## src/rtl/tob_pkg.sv

```systemverilog
// tob_pkg: shared screen constants and renderer state encoding
package tob_pkg;
    localparam int SCREEN_W = 160;
    localparam int SCREEN_H = 120;
    localparam int COLOUR_W = 3;
    typedef enum logic [2:0] {S_IDLE, S_ERASE, S_DRAW, S_CLEAR, S_DONE} state_t;
endpackage

```

## src/rtl/pixel_scanner.sv

```systemverilog
// pixel_scanner: row-major 2-D offset counter, block-sized or full-screen
module pixel_scanner
    import tob_pkg::*;
#(
    parameter int W = 16,
    parameter int H = 4
) (
    input  logic       clk,
    input  logic       resetn,
    input  logic       start,
    input  logic       step,
    input  logic       full,
    output logic [7:0] cx,
    output logic [6:0] cy,
    output logic       last
);
    logic [7:0] wm;
    logic [6:0] hm;
    assign wm   = full ? 8'(SCREEN_W - 1) : 8'(W - 1);
    assign hm   = full ? 7'(SCREEN_H - 1) : 7'(H - 1);
    assign last = cx == wm && cy == hm;
    // Wrapping at the end leaves the counter at zero, ready for the next phase
    always_ff @(posedge clk) begin
        if (!resetn || start) begin
            cx <= '0;
            cy <= '0;
        end else if (step) begin
            cx <= cx == wm ? 8'd0 : cx + 8'd1;
            if (cx == wm)
                cy <= cy == hm ? 7'd0 : cy + 7'd1;
        end
    end
endmodule

```

## src/rtl/block_renderer.sv

```systemverilog
// block_renderer: erases the previous block, draws the new one, or clears the screen
module block_renderer
    import tob_pkg::*;
#(
    parameter int                  BLOCK_W   = 16,
    parameter int                  BLOCK_H   = 4,
    parameter logic [COLOUR_W-1:0] BG_COLOUR = '0
) (
    input  logic                clk,
    input  logic                resetn,
    input  logic                req,
    input  logic                clear_req,
    input  logic [7:0]          x_pos,
    input  logic [6:0]          y_pos,
    input  logic [COLOUR_W-1:0] colour,
    output logic [7:0]          vga_x,
    output logic [6:0]          vga_y,
    output logic [COLOUR_W-1:0] vga_colour,
    output logic                vga_plot,
    output logic                busy,
    output logic                done
);
    state_t state;
    logic [7:0] nx, lx, bx, cx;
    logic [6:0] ny, ly, by, cy;
    logic [COLOUR_W-1:0] nc;
    logic valid, last, start;
    logic [8:0] sx;
    logic [7:0] sy;
    assign start = state == S_IDLE && (req || clear_req);
    pixel_scanner #(.W(BLOCK_W), .H(BLOCK_H)) u_scan (
        .clk(clk), .resetn(resetn), .start(start), .step(busy),
        .full(state == S_CLEAR), .cx(cx), .cy(cy), .last(last)
    );
    always_comb begin
        bx = state == S_ERASE ? lx : (state == S_CLEAR ? 8'd0 : nx);
        by = state == S_ERASE ? ly : (state == S_CLEAR ? 7'd0 : ny);
        sx = {1'b0, bx} + {1'b0, cx};
        sy = {1'b0, by} + {1'b0, cy};
    end
    // Off-screen pixels still take their cycle but are never written
    assign vga_plot   = busy && sx < 9'(SCREEN_W) && sy < 8'(SCREEN_H);
    assign vga_x      = sx[7:0];
    assign vga_y      = sy[6:0];
    assign vga_colour = (state == S_ERASE || state == S_CLEAR) ? BG_COLOUR : nc;
    always_ff @(posedge clk) begin
        if (!resetn) begin
            state <= S_IDLE;
            busy  <= 1'b0;
            done  <= 1'b0;
            valid <= 1'b0;
            nx    <= '0;
            ny    <= '0;
            nc    <= '0;
            lx    <= '0;
            ly    <= '0;
        end else begin
            done <= 1'b0;
            case (state)
                S_IDLE:
                    if (clear_req) begin
                        state <= S_CLEAR;
                        busy  <= 1'b1;
                        valid <= 1'b0;
                    end else if (req) begin
                        nx    <= x_pos;
                        ny    <= y_pos;
                        nc    <= colour;
                        state <= valid ? S_ERASE : S_DRAW;
                        busy  <= 1'b1;
                    end
                S_ERASE:
                    if (last) state <= S_DRAW;
                S_DRAW:
                    if (last) begin
                        state <= S_DONE;
                        busy  <= 1'b0;
                        done  <= 1'b1;
                        lx    <= nx;
                        ly    <= ny;
                        valid <= 1'b1;
                    end
                S_CLEAR:
                    if (last) begin
                        state <= S_DONE;
                        busy  <= 1'b0;
                        done  <= 1'b1;
                    end
                default: state <= S_IDLE;
            endcase
        end
    end
endmodule

```

## config.mk

```make
export PLATFORM = asap7
export DESIGN_NAME = block_renderer
export DESIGN_NICKNAME = d
export VERILOG_FILES = /design/src/rtl/tob_pkg.sv /design/src/rtl/pixel_scanner.sv /design/src/rtl/block_renderer.sv
export SDC_FILE = /design/constraint.sdc
export NUM_CORES = 1
export LEC_CHECK = 0
export BUFFER_PORTS_ARGS = -buffer_cell BUFx2_ASAP7_75t_R
export CORE_MARGIN = 0.5
export CORE_UTILIZATION = 58
export CORNER = TC
export DETAILED_ROUTE_END_ITERATION = 8
export PLACE_DENSITY = 0.81
export SLEW_MARGIN = 20
export SYNTH_ARGS = -nofsm -noshare
export SYNTH_HDL_FRONTEND = slang
export SYNTH_HIERARCHICAL = 1
export SYNTH_MINIMUM_KEEP_SIZE = 0
export SYNTH_SLANG_ARGS = --single-unit
```

## constraint.sdc

```tcl
# times in ps, capacitances in fF
create_clock -name clk -period 490 [get_ports clk]
set_input_delay 24.5 -clock clk [delete_from_list [all_inputs] [get_ports clk]]
set_output_delay 24.5 -clock clk [all_outputs]
set_load 5 [all_outputs]
```

==> results of run 1 <==
## repair_timing
item,in CTS,in global routing
hold endpoints to repair,19,13
hold buffers,19,13
pin swaps,7,5
gates resized for setup,4,0
setup endpoints to repair,3,1
setup buffers,8,2
## worst reg2reg max path, stage by stage (launching register included)
cell	delay, ps
DFFHQNx2	79
INVx5	14
BUFx3	27
AND3x1	36
INVx1	16
OR3x1	35
AO211x2	27
INVx1	8
OA211x2	31
AND2x2	27
AND3x1	26
BUFx3	49
OA211x2	49
## registers in the layout, indices dropped and copies added, names as in the netlist
name,count
lx,8
nx,8
u_scan/cx,8
ly,7
ny,7
u_scan/cy,7
nc,3
state,3
busy,1
done,1
valid,1
## logic make-up (layout without fill, tap and decap cells)
| family | count (synthesis) | in the layout |
|---|---|---|
| adders and majority gates | 13 | 13 |
| AOI/OAI and AO/OA | 87 | 87 |
| and+or+nand+nor | 113 | 113 |
| DFF | 54 | 54 |
| xor gates and xnor gates | 25 | 25 |
| buffers and inverters | 76 | 155 |
## per-stage QoR
stage | instances | util (%) | setup WS [ps] | hold slack, ps
floorplan | 368 | - | 1.56 | 42.4
global placement | 463 | 63.9 | 32.5 | 60.1
detailed placement | 463 | 63.9 | 25.7 | 60.3
CTS | 498 | 67.9 | -16.6 | 1.45
global route | 513 | 69.3 | -32.6 | -0.208
finish | 513 | 69.3 | -14.2 | 1.76
## how the worst max path moves through the flow
stage | start | cells past startpoint | to | slack (ps)
after floorplan | state[0] | 15 | vga_plot | 2
after global routing | state[0] | 15 | vga_plot | -33
final | state[2] | 14 | vga_plot | -14
after CTS | state[0] | 15 | vga_plot | -17
after global placement | state[0] | 15 | vga_plot | 32
after detailed placement | state[0] | 15 | vga_plot | 26
## power by group through the flow
| stage | Sequential (uW) | Clock, uW | Combinational (uW) |
|---|---|---|---|
| floorplan | 145 | 0 | 43.5 |
| global placement | 146 | 0 | 52.2 |
| detailed placement | 146 | 0 | 52.6 |
| CTS | 140 | 64.8 | 57.2 |
| global route | 140 | 67.6 | 61.8 |
| finish | 140 | 64.6 | 59.4 |
## placed cells by master, fill, tap and decap left out, types with 2 or more instances in the layout
master and n:
AO32x1 3, AO221x1 2, FAx1 3, MAJx2 10, XNOR2x2 14, OAI21x1 11
AND3x2 4, AND4x2 3, OAI22x1 11, OA211x2 38, OR2x2 6, NOR2x1 5
AND2x4 2, AND5x1 5, NAND2x2 2, AO21x1 5, OR4x1 4, AOI21x1 2
OR3x1 15, DFFHQNx1 53, INVx2 2, XOR2x2 8, OA21x2 9, NAND2x1 38
BUFx3 15, AND3x1 13, XNOR2x1 3, BUFx2 78, INVx1 54, AND2x2 10
## final cells by class
cell class,instances,share of cell area (%)
clock buffers,6,0.870
flip-flops and latches,54,28.5
repair buffers,89,12.3
well taps,66,3.48
clock inverters,2,0.843
inverters,58,4.80
multi-input cells,238,49.3
## per-layer routing
metal  part of all wire [%]  vias up  wire (um)
M7                        0        -          0
M6                        0        0          0
M5                      1.9        0         15
M4                      7.4       22         60
M3                       50      171        404
M2                       41     1888        329
M1                        -     1405          -
==> summary.md, run 1 <==
| Metric | Value |
|---|---|
| Cells after synthesis | 368 |
| Xor/xnor share of the synthesized area | 8.56% |
| Hold Crit Class | input pin to flop |
| Design Power | 264 uW |
| Failing checks | setup timing |
| Final-report setup violation count | 1 |
| Port Buffers | 42 |
| R2R Path End | ly[0] |
| Status | finished, violations left |
| Startpoint Class | flop |
| Final Instance Area | 55.3 um2 |
| Reg power frac | 53.0% |
| Worst setup EP type | output pin |
| Initial DRC Count | 65 |
| Fin crit share | 103% |
| Clock Tree Buf Depth | 2 |
| Peak Freq | 1980 MHz |
| Max_slew headroom | 63.8% |
| M2 Track Usage GR | 24.0% |
| Global-route wire length before repair | 1.35 mm |
| Initial core utilization | 59.3% |
| WHS Endpoint | ny[4] |
| Busiest grt layer | M2 |
| Fin. Hold Viols | 0 |
| Async S/R FF share, synth | 0% |
| RD Place Congestion | 0.541 |
| Max Clock Skew | 7.72 ps |
| Worst-path fanout max | 8 |
| Comb pwr share | 22.5% |
| Area occupied by multi-input gates | 27.3 um2 |
| Post-DP Area | 51.1 um2 |
| Final Max Tran Viols | 0 |
| Drt total wl | 809 um |
| Reg-to-reg startpoint | state[0] |
| Clk pin slew, worst setup/hold paths | 57 ps |
| Top cells by area in the synthesized netlist | DFFHQNx1 33%, OA211x2 9.4%, NAND2x1 7.0%, INVx1 5.0%, XNOR2x2 4.7% |
| P_int | 181 uW |
| M4 Usage GRT | 2.45% |
| WHS Path Cells | 3 |
| Critical path class | flop to output pin |
| CP cell instances | BUFx3, BUFx3, INVx3, OR4x1, AOI21x1, FAx1, INVx1, MAJx2, AO221x1, OA211x2, XNOR2x1, AO22x2, AND4x2, BUFx6f |
| Register area | 15.8 um2 |
| FILL cells | 403 |
| Share of layout cells above drive strength 1 | 48.3% |
| Worst VDD drop | 1.80 mV |
| Max-cap viol count | 0 |
| RSZ-0062 raised after global routing | yes |
| Static Leak | 0.0539 uW |
| Fin nets | 471 |
| Synth Net Count | 393 |
| Width of the die | 10.0 um |
| Worst slew pin tran | 116 ps |
| Critical Path AT | 480 ps |
| Simple-gate portion of the synthesized area | 22.6% |
| Post-synth top area share | 33.3% |
| Setup TNS | -14.2 ps |
| Synth area leader | DFFHQNx1 |
| Vias | 3486 |
| Largest net degree at the start of global routing | 41 |
| Final Critical Period | 504 ps |
| DR DRC count | 0 |
| CP required | 466 ps |
| Adder-Cell Fraction of Synth Area | 4.06% |
| #FFs+latches synth | 54 |
| Worst setup margin | -14.2 ps |
| Critical Path Most Common Cell | BUFx3 |
| Die area | 101 um2 |
| Syn-to-layout area delta | 16.8% |
| Number of global-route vias before repair | 3125 |
| Top post-synthesis cells by count | 54 x DFFHQNx1, 54 x INVx1, 38 x NAND2x1, 38 x OA211x2, 15 x OR3x1 |
| GRT Overall Usage | 10.1% |
| Ports | 43 |
| Synth warn | 33 |
| Core area | 79.9 um2 |
| CTS Sinks | 54 |
| Sequential element share of the synthesized area | 33.3% |
| Critical hold path startpoint | y_pos[4] |
| HPWL Detailed | 579 um |
| Wire per inst | 1.58 um |
| R2R cell count | 12 |
| Mapped Area | 47.4 um2 |
| Slowest cell delay on critical path | 70 ps |
| Chip height | 10.0 um |
| Main synth FF type | DFFHQNx1 |
| Grt ovf | 0 |
| Vias per cell | 6.80 |
| H-tree depth | 2 |
| Power per standard cell area | 4770 nW/um2 |
| Clock power frac | 24.5% |
| Cell row count | 33 |
| M3 Use GR | 20.5% |
| Clock root buffer | BUFx2 |
| Reg2reg setup slack | 53 ps |
| Clock latency on the worst-skew pair | 61 ps |
| CTS buffer count | 5 |
| Ant. Diodes | 0 |
| Crit-path slowest cell | DFFHQNx1 |
| DRT Pass-1 Iters | 4 |
| Synthesized area per cell | 0.129 um2 |
| Largest family of logic cells by synthesized area | simple AND/OR/NAND/NOR gates |
| Compound-cell area share of the yosys netlist | 22.3% |
| Switching share of total power | 31.2% |
| CP Buf/Inv Count | 5 |
| Remaining antenna violation count | 0 |
| CP delay by family, top | compound AO/OA/AOI/OAI gates |
| Netlist cell types | 47 |
| Sw Pwr | 82.4 uW |
| CTS tree | done |
(Power assumes the default switching activity.)
==> run 2: changes to the inputs <==
--- a/config.mk
+++ b/config.mk
@@ -5,12 +5,13 @@
 export SDC_FILE = /design/constraint.sdc
 export NUM_CORES = 1
 export LEC_CHECK = 0
-export BUFFER_PORTS_ARGS = -buffer_cell BUFx2_ASAP7_75t_R
 export CORE_MARGIN = 0.5
 export CORE_UTILIZATION = 58
 export CORNER = TC
+export CTS_BUF_LIST = BUFx4_ASAP7_75t_R
 export DETAILED_ROUTE_END_ITERATION = 8
-export PLACE_DENSITY = 0.81
+export DONT_BUFFER_PORTS = 1
+export PLACE_DENSITY = 0.76
 export SLEW_MARGIN = 20
 export SYNTH_ARGS = -nofsm -noshare
 export SYNTH_HDL_FRONTEND = slang
==> constraint.sdc (replaced) <==
# times in ps, capacitances in fF
create_clock -name clk -period 490 [get_ports clk]
set_input_delay 0 -clock clk [delete_from_list [all_inputs] [get_ports clk]]
set_output_delay 0 -clock clk [all_outputs]
set_load 5 [all_outputs]
==> summary.md, run 2 (same netlist as run 1, synthesis figures left out) <==
| Metric | Value |
|---|---|
| Critical Path Most Common Cell | BUFx3 (unchanged) |
| Remaining antenna violation count | 0 (unchanged) |
| Largest net degree at the start of global routing | 41 (unchanged) |
| Max Clock Skew | 4.48 ps (was 7.72 ps) |
| WHS Path Cells | 4 (was 3) |
| Ports | 43 (unchanged) |
| Number of global-route vias before repair | 3201 (was 3125) |
| WHS Endpoint | ny[3] (was ny[4]) |
| H-tree depth | 2 (unchanged) |
| RD Place Congestion | 0.549 (was 0.541) |
| Hold Slack | 0.559 ps (was 1.76 ps) |
| Commonest cells after routing, fill and taps aside | 72 x BUFx2, 54 x INVx1, 53 x DFFHQNx1, 38 x OA211x2, 38 x NAND2x1 (was 78 x BUFx2, 54 x INVx1, 53 x DFFHQNx1, 38 x OA211x2, 38 x NAND2x1) |
| Share of layout cells above drive strength 1 | 48.2% (was 48.3%) |
| Ant. Diodes | 0 (unchanged) |
| CP cell instances | BUFx3, AND2x6, BUFx3, BUFx6f, OAI22x1, FAx1, BUFx3, XOR2x2, XNOR2x2, AND4x1, OAI21x1, AND4x2 (was BUFx3, BUFx3, INVx3, OR4x1, AOI21x1, FAx1, INVx1, MAJx2, AO221x1, OA211x2, XNOR2x1, AO22x2, AND4x2, BUFx6f) |
| DR DRC count | 0 (unchanged) |
| Core area | 79.9 um2 (unchanged) |
| Chip height | 10.0 um (unchanged) |
| Largest regs | lx: 8 flops, nx: 8 flops, u_scan/cx: 8 flops (unchanged) |
| Die area | 101 um2 (unchanged) |
| Power per standard cell area | 4870 nW/um2 (was 4770 nW/um2) |
| Critical Path AT | 478 ps (was 480 ps) |
| Final Max Tran Viols | 0 (unchanged) |
| R2R Path End | valid (was ly[0]) |
| R2R cell count | 12 (unchanged) |
| Static Leak | 0.0541 uW (was 0.0539 uW) |
| Initial core utilization | 59.3% (unchanged) |
| Syn-to-layout area delta | 16.8% (about the same) |
| DRT Pass-1 Iters | 4 (unchanged) |
| CTS buffer count | 5 (unchanged) |
| HPWL Detailed | 553 um (was 579 um) |
| Clock latency on the worst-skew pair | 61 ps (about the same) |
| Clock Tree Buf Depth | 2 (unchanged) |
| Initial DRC Count | 71 (was 65) |
| Slowest cell delay on critical path | 70 ps (about the same) |
| Worst slew pin tran | 119 ps (was 116 ps) |
| Status | completed (was finished, violations left) |
| Width of the die | 10.0 um (unchanged) |
| Fin nets | 470 (was 471) |
| Worst VDD drop | 2.11 mV (was 1.80 mV) |
| Critical path class | flop to output pin (unchanged) |
| Vias per cell | 6.73 (was 6.80) |
| Clock root buffer | BUFx4 (was BUFx2) |
| Setup TNS | 0 ps (was -14.2 ps) |
| Final-report setup violation count | 0 (was 1) |
| Grt ovf | 0 (unchanged) |
| CTS Sinks | 54 (unchanged) |
| Wire per inst | 1.68 um (was 1.58 um) |
| GRT Overall Usage | 10.5% (was 10.1%) |
| Most common cell after layout, fill and taps aside | BUFx2 (unchanged) |
| Vias | 3444 (was 3486) |
| Pre-CTS setup slack | 43.4 ps (was 25.7 ps) |
| Max_slew headroom | 62.8% (was 63.8%) |
| Hold Crit Class | input pin to flop (unchanged) |
| Clk pin slew, worst setup/hold paths | 33 ps (was 57 ps) |
| Cell row count | 33 (unchanged) |
| Drt total wl | 859 um (was 809 um) |
| Fin crit share | 97.6% (was 103%) |
| Port Buffers | 0 (was 42) |
| Reg-to-reg startpoint | state[1] (was state[0]) |
| Worst setup margin | 11.5 ps (was -14.2 ps) |
| Crit-path slowest cell | DFFHQNx1 (unchanged) |
| Final Critical Period | 478 ps (was 504 ps) |
| CTS tree | done (unchanged) |
| Design Power | 269 uW (was 264 uW) |
| Max-cap viol count | 0 (unchanged) |
| Worst setup EP type | output pin (unchanged) |
| Peak Freq | 2090 MHz (was 1980 MHz) |
| Startpoint Class | flop (unchanged) |
| Worst-path fanout max | 13 (was 8) |
| Global-route wire length before repair | 1.39 mm (was 1.35 mm) |
| Fin. Hold Viols | 0 (unchanged) |
| Critical hold path startpoint | y_pos[3] (was y_pos[4]) |
| Reg2reg setup slack | 73 ps (was 53 ps) |
| CP required | 490 ps (was 466 ps) |
==> run 2: cell types whose count changed in the layout (fill, tap and decap cells not counted) <==
cell and delta:
BUFx2 -6, BUFx4 +5, BUFx4f -1, INVx2 +1
==> run 2: critical path: cells and delay by family (launching register included) <==
| family | cells | cell delay [ps] |
|---|---|---|
| and+or+nand+nor | 3 | 92 |
| DFF | 1 | 70 |
| buffers and inverters | 4 | 101 |
| xor gates and xnor gates | 2 | 80 |
| AOI/OAI and AO/OA | 2 | 40 |
| adders and majority gates | 1 | 32 |
==> run 2: worst max path at each step <==
stage	from	end	slack [ps]	depth (start not counted)
6_report	state[2]	vga_plot	12	12
5_1_grt	state[2]	vga_plot	-2	12
4_1_cts	state[2]	vga_plot	2	14
3_5_place_dp	state[0]	vga_plot	43	14
3_3_place_gp	state[0]	vga_plot	50	14
2_1_floorplan	state[0]	vga_plot	26	15
==> run 2: through the flow <==
step,util (%),cells,area [um2]
final,69.3,512,55.3
after detailed placement,60.2,422,48.1
after floorplan,-,368,47.4
after CTS,68.1,500,54.4
after global placement,60.2,422,48.1
after global routing,69.3,512,55.3
==> run 2: what timing repair did <==
item,4_1_cts,5_1_grt
setup endpoints to repair,1,1
gates resized for setup,1,0
setup buffers,3,7
pin swaps,0,9
hold buffers,67,5
hold endpoints to repair,53,5
==> run 2: power breakdown <==
part	switching, uW	total, uW	internal [uW]
Sequential	4.95	140	135
Clock	47.0	69.8	22.7
Combinational	31.2	59.4	28.1
==> run 2: routing by layer <==
layer | vias to the layer above | routed length (um) | GRT usage [%] | share of wire, %
M5 | 0 | 9 | 1.57 | 1.0
M7 | - | 0 | 0 | 0
M1 | 1402 | - | - | -
M2 | 1856 | 348 | 24.7 | 41
M6 | 0 | 0 | 0 | 0
M4 | 25 | 58 | 2.54 | 6.8
M3 | 161 | 442 | 22.0 | 51
==> run 2: layout make-up <==
type | instances | area, um2
inverters | 58 | 2.65
well taps | 66 | 1.92
multi-input cells | 238 | 27.3
fillers | 409 | 24.5
clock inverters | 3 | 0.525
clock buffers | 5 | 0.510
repair buffers | 88 | 6.71
flip-flops and latches | 54 | 15.8
==> run 3: changes to the inputs <==
--- a/config.mk
+++ b/config.mk
@@ -6,12 +6,11 @@
 export NUM_CORES = 1
 export LEC_CHECK = 0
 export CORE_MARGIN = 0.5
-export CORE_UTILIZATION = 58
+export CORE_UTILIZATION = 40
 export CORNER = TC
 export CTS_BUF_LIST = BUFx4_ASAP7_75t_R
 export DETAILED_ROUTE_END_ITERATION = 8
 export DONT_BUFFER_PORTS = 1
-export PLACE_DENSITY = 0.76
 export SLEW_MARGIN = 20
 export SYNTH_ARGS = -nofsm -noshare
 export SYNTH_HDL_FRONTEND = slang
==> summary.md, run 3 (same netlist as run 1, synthesis figures left out) <==
| Metric | Value |
|---|---|
| Ant. Diodes | 0 (unchanged) |
| Remaining antenna violation count | 0 (unchanged) |
| Final Max Tran Viols | 0 (unchanged) |
| Core area | 117 um2 (was 79.9 um2) |
| Hold Crit Class | input pin to flop (unchanged) |
| Width of the die | 11.9 um (was 10.0 um) |
| Sw Pwr | 82.8 uW (was 83.2 uW) |
| Most common cell after layout, fill and taps aside | BUFx2 (unchanged) |
| Reg power frac | 51.9% (was 52.0%) |
| P_int | 187 uW (was 186 uW) |
| Ports | 43 (unchanged) |
| Wire per inst | 1.64 um (was 1.68 um) |
| Largest net degree at the start of global routing | 41 (unchanged) |
| Clock power frac | 25.6% (was 25.9%) |
| Clock Tree Buf Depth | 2 (unchanged) |
| Chip height | 11.9 um (was 10.0 um) |
| CTS Sinks | 54 (unchanged) |
| Worst setup EP type | output pin (unchanged) |
| Comb pwr share | 22.5% (was 22.1%) |
| Initial core utilization | 40.6% (was 59.3%) |
| Die area | 141 um2 (was 101 um2) |
| Drt total wl | 879 um (was 859 um) |
| DR DRC count | 0 (unchanged) |
| H-tree depth | 2 (unchanged) |
| Worst slew pin tran | 119 ps (about the same) |
| Worst VDD drop | 1.78 mV (was 2.11 mV) |
| Worst-path fanout max | 13 (unchanged) |
| Post-DP Area | 48.6 um2 (was 48.1 um2) |
| Worst setup margin | 13.3 ps (was 11.5 ps) |
| Final-report setup violation count | 0 (unchanged) |
| Max_slew headroom | 62.9% (was 62.8%) |
| Port Buffers | 0 (unchanged) |
| Vias per cell | 6.38 (was 6.73) |
| Startpoint Class | flop (unchanged) |
| Number of global-route vias before repair | 3134 (was 3201) |
| Fin crit share | 97.3% (was 97.6%) |
| Grt ovf | 0 (unchanged) |
| Max-cap viol count | 0 (unchanged) |
| Post-route core utilization | 48.6% (was 69.3%) |
| Cell row count | 40 (was 33) |
| Power per standard cell area | 4760 nW/um2 (was 4870 nW/um2) |
| Critical path class | flop to output pin (unchanged) |
| Largest regs | lx: 8 flops, nx: 8 flops, u_scan/cx: 8 flops (unchanged) |
| DRT Pass-1 Iters | 4 (unchanged) |
| HPWL Detailed | 600 um (was 553 um) |
| Max Clock Skew | 4.57 ps (was 4.48 ps) |
| Clock latency on the worst-skew pair | 61 ps (about the same) |
| Commonest cells after routing, fill and taps aside | 82 x BUFx2, 54 x INVx1, 52 x DFFHQNx1, 38 x OA211x2, 38 x NAND2x1 (was 72 x BUFx2, 54 x INVx1, 53 x DFFHQNx1, 38 x OA211x2, 38 x NAND2x1) |
| CTS buffer count | 5 (unchanged) |
| Peak Freq | 2100 MHz (was 2090 MHz) |
| Static Leak | 0.0555 uW (was 0.0541 uW) |
| Final Instance Area | 56.7 um2 (was 55.3 um2) |
| Share of layout cells above drive strength 1 | 49.7% (was 48.2%) |
| RD Place Congestion | 0.520 (was 0.549) |
| Fin. Hold Viols | 0 (unchanged) |
| Clk pin slew, worst setup/hold paths | 33 ps (about the same) |
| Status | completed (unchanged) |
| Final Critical Period | 477 ps (was 478 ps) |
| Vias | 3428 (was 3444) |
| CTS tree | done (unchanged) |
| Critical Path AT | 477 ps (was 478 ps) |
| GRT Overall Usage | 7.79% (was 10.5%) |
| Syn-to-layout area delta | 19.7% (was 16.8%) |
| Clock root buffer | BUFx4 (unchanged) |
| Switching share of total power | 30.7% (was 30.9%) |
| Initial DRC Count | 109 (was 71) |
| Pre-CTS setup slack | 43.4 ps (about the same) |
| Fin nets | 481 (was 470) |
| CP required | 490 ps (about the same) |
| Global-route wire length before repair | 1.42 mm (was 1.39 mm) |
-- run 3: cell types whose count changed in the layout (fill, tap and decap cells not counted), sizes merged --
cell,previous run,this run
BUF,93,104
-- run 3: cell type report --
class	count	area, um2
fillers	625	60.0
multi-input cells	238	27.3
flip-flops and latches	54	15.8
repair buffers	99	7.64
inverters	58	2.65
well taps	80	2.33
clock buffers	5	0.510
clock inverters	3	0.510
-- run 3: path summary, 6_finish.rpt --
| path | startpoint | to | slack, ps | depth (start not counted) |
|---|---|---|---|---|
| worst min-delay path | req | state[1] | 3 | 4 |
| worst max-delay path | state[2] | vga_plot | 13 | 12 |
| worst max register to register | state[2] | valid | 77 | 13 |
| worst min register to register | u_scan/cx[5] | u_scan/cx[6] | 73 | 2 |
-- run 3: repair_timing --
item | in CTS | in global routing
hold buffers | 80 | 2
endpoints found under the setup margin | 1 | 1
setup buffers | 5 | 6
endpoints found under the hold margin | 53 | 2
pin swaps | 0 | 10
resized for setup | 2 | 1
-- run 3: power groups by stage --
stage	sequential (uW)	clock [uW]	combinational, uW
after floorplan	145	0	43.5
after global placement	146	0	44.9
after detailed placement	146	0	45.1
after CTS	140	70.0	59.2
after global routing	140	74.1	63.3
final	140	69.0	60.7
-- run 3: routing by layer --
metal  wire length (um)  GRT usage (%)
M2                  401           19.8
M3                  422           15.0
M4                   43           2.14
M5                   12           1.22
M6                    0              0
M7                    0              0
-- run 3: critical path, stage by stage (launching register included) --
cell      delay [ps]
DFFHQNx2          70
BUFx6f            24
AND2x6            22
BUFx3             20
BUFx6f            26
OAI22x1           27
FAx1              32
BUFx3             26
XOR2x2            32
XNOR2x2           47
AND4x1            24
OAI21x1           14
AND4x2            47
-- run 3: stage by stage --
| stage | setup TNS [ps] | total power [uW] | std cells | hold slack, ps |
|---|---|---|---|---|
| 6_report | 0 | 270 | 537 | 3.12 |
| 5_1_grt | -3.76 | 278 | 537 | 2.21 |
| 4_1_cts | 0 | 269 | 529 | 0.123 |
| 3_5_place_dp | 0 | 191 | 436 | 9.10 |
| 3_3_place_gp | 0 | 191 | 436 | 8.69 |
| 2_1_floorplan | 0 | 189 | 368 | 17.9 |
